<file path="src/rtl/updown_counter_mod.sv">
// Parametrised up/down counter over 0..MODULUS-1 with variable step, clear/load,
// per-cycle wrap or saturate, terminal-count flags and event pulses.
module updown_counter_mod #(
   parameter int WIDTH   = 8,
   parameter int MODULUS = 256,
   parameter int STEP_W  = 4
) (
   input  logic              clk,
   input  logic              reset,
   input  logic              clear,
   input  logic              load,
   input  logic [WIDTH-1:0]  load_val,
   input  logic              en,
   input  logic              up_down,
   input  logic [STEP_W-1:0] step,
   input  logic              sat_mode,
   output logic [WIDTH-1:0]  count,
   output logic              at_max,
   output logic              at_min,
   output logic              ovf,
   output logic              unf,
   output logic              load_err,
   output logic              sat_seen
);

   localparam logic [WIDTH:0]   MOD_EXT = (WIDTH+1)'(MODULUS);
   localparam logic [WIDTH:0]   MAX_EXT = (WIDTH+1)'(MODULUS - 1);
   localparam logic [WIDTH-1:0] MAX_VAL = WIDTH'(MODULUS - 1);

   // A single add/subtract of MODULUS only corrects a wrap if every step is below it.
   if (((1 << STEP_W) - 1) >= MODULUS) begin : g_step_check
      $error("updown_counter_mod: largest step (2^STEP_W-1) must be below MODULUS");
   end
   if ((MODULUS < 2) || (MODULUS > (1 << WIDTH))) begin : g_mod_check
      $error("updown_counter_mod: MODULUS must lie in 2..2^WIDTH");
   end

   logic [WIDTH:0]   cnt_ext;
   logic [WIDTH:0]   step_ext;
   logic [WIDTH:0]   sum_up;
   logic [WIDTH:0]   deficit;
   logic [WIDTH-1:0] count_next;
   logic             ovf_next;
   logic             unf_next;
   logic             load_err_next;
   logic             sat_seen_next;

   always_comb begin
      cnt_ext       = {1'b0, count};
      step_ext      = (WIDTH+1)'(step);
      sum_up        = cnt_ext + step_ext;
      deficit       = step_ext - cnt_ext;
      count_next    = count;
      ovf_next      = 1'b0;
      unf_next      = 1'b0;
      load_err_next = 1'b0;
      sat_seen_next = sat_seen;

      if (clear) begin
         count_next    = '0;
         sat_seen_next = 1'b0;
      end else if (load) begin
         if ({1'b0, load_val} < MOD_EXT) begin
            count_next = load_val;
         end else begin
            count_next    = MAX_VAL;
            load_err_next = 1'b1;
         end
      end else if (en && (step != '0)) begin
         if (up_down) begin
            if (sum_up > MAX_EXT) begin
               ovf_next = 1'b1;
               if (sat_mode) begin
                  count_next    = MAX_VAL;
                  sat_seen_next = 1'b1;
               end else begin
                  count_next = WIDTH'(sum_up - MOD_EXT);
               end
            end else begin
               count_next = WIDTH'(sum_up);
            end
         end else begin
            // Borrow case: the wrapped value is MODULUS minus the shortfall.
            if (cnt_ext < step_ext) begin
               unf_next = 1'b1;
               if (sat_mode) begin
                  count_next    = '0;
                  sat_seen_next = 1'b1;
               end else begin
                  count_next = WIDTH'(MOD_EXT - deficit);
               end
            end else begin
               count_next = WIDTH'(cnt_ext - step_ext);
            end
         end
      end
   end

   always_ff @(posedge clk or negedge reset) begin
      if (!reset) begin
         count    <= '0;
         ovf      <= 1'b0;
         unf      <= 1'b0;
         load_err <= 1'b0;
         sat_seen <= 1'b0;
      end else begin
         count    <= count_next;
         ovf      <= ovf_next;
         unf      <= unf_next;
         load_err <= load_err_next;
         sat_seen <= sat_seen_next;
      end
   end

   assign at_max = (count == MAX_VAL);
   assign at_min = (count == '0);

endmodule

</file>
<file path="config.mk">
export PLATFORM = ihp-sg13g2
export DESIGN_NAME = updown_counter_mod
export DESIGN_NICKNAME = d
export VERILOG_FILES = /design/src/rtl/updown_counter_mod.sv
export SDC_FILE = /design/constraint.sdc
export NUM_CORES = 1
export LEC_CHECK = 0
export BUFFER_PORTS_ARGS = -buffer_cell sg13g2_buf_2
export CAP_MARGIN = 20
export CORE_MARGIN = 35
export CORE_UTILIZATION = 40
export CTS_BUF_LIST = sg13g2_buf_4 sg13g2_buf_8
export CTS_CLUSTER_SIZE = 7
export DETAILED_ROUTE_END_ITERATION = 10
export GPL_ROUTABILITY_DRIVEN = 0
export PLACE_DENSITY_LB_ADDON = 0.1
export SYNTH_ARGS = -nofsm -noshare
export SYNTH_HDL_FRONTEND = slang
export SYNTH_SLANG_ARGS = --single-unit
</file>
<file path="constraint.sdc">
create_clock -name clk -period 1.73 [get_ports clk]
set_clock_uncertainty 0.15 [all_clocks]
set_input_delay 0.519 -clock clk [delete_from_list [all_inputs] [get_ports clk]]
set_output_delay 0.519 -clock clk [all_outputs]
set_load 0.1 [all_outputs]
</file>
==> flow_summary.yaml <==
outcome:
  outcome: "complete, no violations"
critical_path:
  r2r_cells: 8
  critPathMaxFanout: 7
  critPathLaunch: "count[2]"
  worstPathRequired_ns: 1.06
  end_kind: "output port"
  r2r-start: "count[0]"
  startpoint_type: "flip-flop"
  ff2ff_setup_slack_ns: 0.25
  r2r_end: "count[0]"
  path_class: "reg -> out"
  arrival_ns: 0.99
drt:
  viasPerCell: 6.22
  drt_iter0_markers: 74
  firstDrtPassIters: 4
  drt-total-wl_mm: 5.35
  route.metal4.wl_um: 150
  vias: 1312
  drc: 0
  wl_per_cell_um: 25.4
  metal2_length_mm: 2.44
  metal3WireLength_mm: 2.76
  final_antenna_net_count: 0
global_routing:
  grt_pass1_vias: 1330
  grt_overflow_total: 0
  antenna_found_initial: 0
  grt_start_max_net_pins: 9
  gr-usage-all-layers_pct: 3.56
  grt_pass1_wl_mm: 8.11
timing:
  finalSetupViolations: 0
  drv_slew: 0
  whs_ns: 0.143
  fin_crit_sh_pct: 95.6
  relSlewSlack_pct: 88.5
  setup_tns_ns: 0
  rsz0062_at_grt: "no"
  max_freq_mhz: 605
  worst_pin_slew_ns: 0.289
  period_minus_slack_ns: 1.65
  drv_fanout: 0
  hold_viol_final: 0
clock_tree:
  cts_buffers: 3
  postCtsSetupBuffers: 0
  cts_tree: "built"
  clockBufferDepth: 2
  cts-htree-levels: 1
  cts.sinks: 11
  holdBufCountCts: 0
  root_buffer: "buf_4"
  ctsResizeCount: 0
  clk_pin_slew_ns: 0.04
  clk_latency_ns: 0.17
logic_synthesis:
  synth_top_cell_by_area: "dfrbpq_1"
  synthFlopType: "dfrbpq_1"
  synth_common_cells: "a21oi_1 (13), o21ai_1 (13), nand2b_1 (12), nor2_1 (12)"
  synthCells: 155
  syn_nets: 174
  postSynthAreaPerCell_sq_um: 12.9
  syn-cell-area_sq_um: 2000
  yosysWarnings: 1
  yosysSeqAreaShare_pct: 26.9
  ys_types: 29
  synth_area_leaders: "dfrbpq_1 (27%), a221oi_1 (6.5%), a21oi_1 (5.9%)"
  synth_seq_cells: 11
  yosysTopAreaCellShare_pct: 26.9
floorplanning:
  coreArea_sq_um: 4530
  rows: 17
  io_pins: 33
  fp.dieH_um: 141
  dieWidth_um: 141
  initial_core_util_pct: 44.2
  taps: 0
  dieArea_sq_um: 19800
hold_path:
  hold_path_class: "reg -> reg"
  hold_start: "sat_seen"
  hold-path-cell-count: 2
  whs_endpoint: "sat_seen"
cells_and_area:
  num_antenna_cells: 0
  nets: 231
  fillerInstances: 287
  synthToLayoutAreaGrowth_pct: 23.3
  drive_gt1_share_pct: 24.6
pwr:
  power_leakage_nw: 138
  ir_worst_vdd_v: 0.00302
  powerDensity_nw_per_um2: 338
place:
  dp_hpwl_mm: 4.60
  numPortBuffers: 31
run:
  drv_cap: 0
-- report_power, final --
group | switching (mW) | total [mW] | internal, mW
registers | 0.0168 | 0.389 | 0.372
clock network | 0.0587 | 0.124 | 0.0656
logic | 0.211 | 0.322 | 0.111
-- metrics by stage --
step	std cells	area [sq um]	worst slack, ns	util, %	power [mW]
detailed placement	207	2410	-0.0519	53.2	0.713
global route	211	2470	0.0132	54.5	0.874
finish	211	2470	0.0759	54.5	0.835
floorplan	155	2040	-0.195	-	0.630
global placement	207	2410	-0.00365	53.2	0.710
CTS	211	2460	0.0385	54.3	0.834
-- flip-flops by register name, summed over array words and instances, names as in the netlist --
signal / cells
count: 8
ovf: 1
sat_seen: 1
unf: 1
-- layout make-up --
class                           count  area, sq um  area share [%]
Multi-Input combinational cell    126         1290            52.3
Sequential cell                    11          553            22.4
Timing Repair Buffer               59          515            20.9
Inverter                           10         54.4            2.20
Clock buffer                        3         43.5            1.76
Tie cell                            1         7.26           0.294
Clock inverter                      1         5.44           0.220
-- cell usage in the layout (no fill, tap or decap), drive strengths merged --
cell type,netlist,final
nand2,9,9
nor4,7,7
a21oi,16,16
tielo,1,1
mux2,2,2
nor3,3,3
nand2b,12,12
and3,2,2
buf,7,62
o21ai,13,13
and4,1,1
nand3b,2,2
dfrbpq,11,11
and2,11,11
xnor2,4,4
or2,4,4
inv,10,11
a221oi,9,9
a22oi,8,8
a21o,2,2
nand3,6,6
nor2b,3,3
nor2,12,12
-- worst max-delay path: stages (launching register included) --
cell and delay [ns]:
dfrbpq_2 0.24, inv_1 0.12, nor4_1 0.17, and2_1 0.12
buf_4 0.16
-- metal layers --
| metal | GRT usage [%] | share of wire, % | up-vias |
|---|---|---|---|
| Metal1 | - | - | 678 |
| Metal2 | 7.53 | 46 | 602 |
| Metal3 | 6.65 | 52 | 32 |
| Metal4 | 0.134 | 2.8 | 0 |
| Metal5 | 0 | 0 | - |
-- kinds of logic (layout without fill, tap and decap cells) --
group / count (synthesis) / after routing / share of synthesized area, %
mux: 2 / 2 / 1.81
flops: 11 / 11 / 26.9
xor+xnor: 4 / 4 / 2.90
buf+inv: 17 / 73 / 8.87
simple gates: 72 / 72 / 33.0
compound gates: 48 / 48 / 26.1
other cells: 1 / 1 / 0.362
-- how the worst max path moves through the flow --
| stage | end | slack, ns |
|---|---|---|
| 4_1_cts | at_max | 0.04 |
| 3_3_place_gp | count[5] | -0.004 |
| 6_report | at_max | 0.08 |
| 3_5_place_dp | count[6] | -0.05 |
| 5_1_grt | at_min | 0.01 |
| 2_1_floorplan | at_min | -0.20 |
Power figures use the tool's default switching activity.
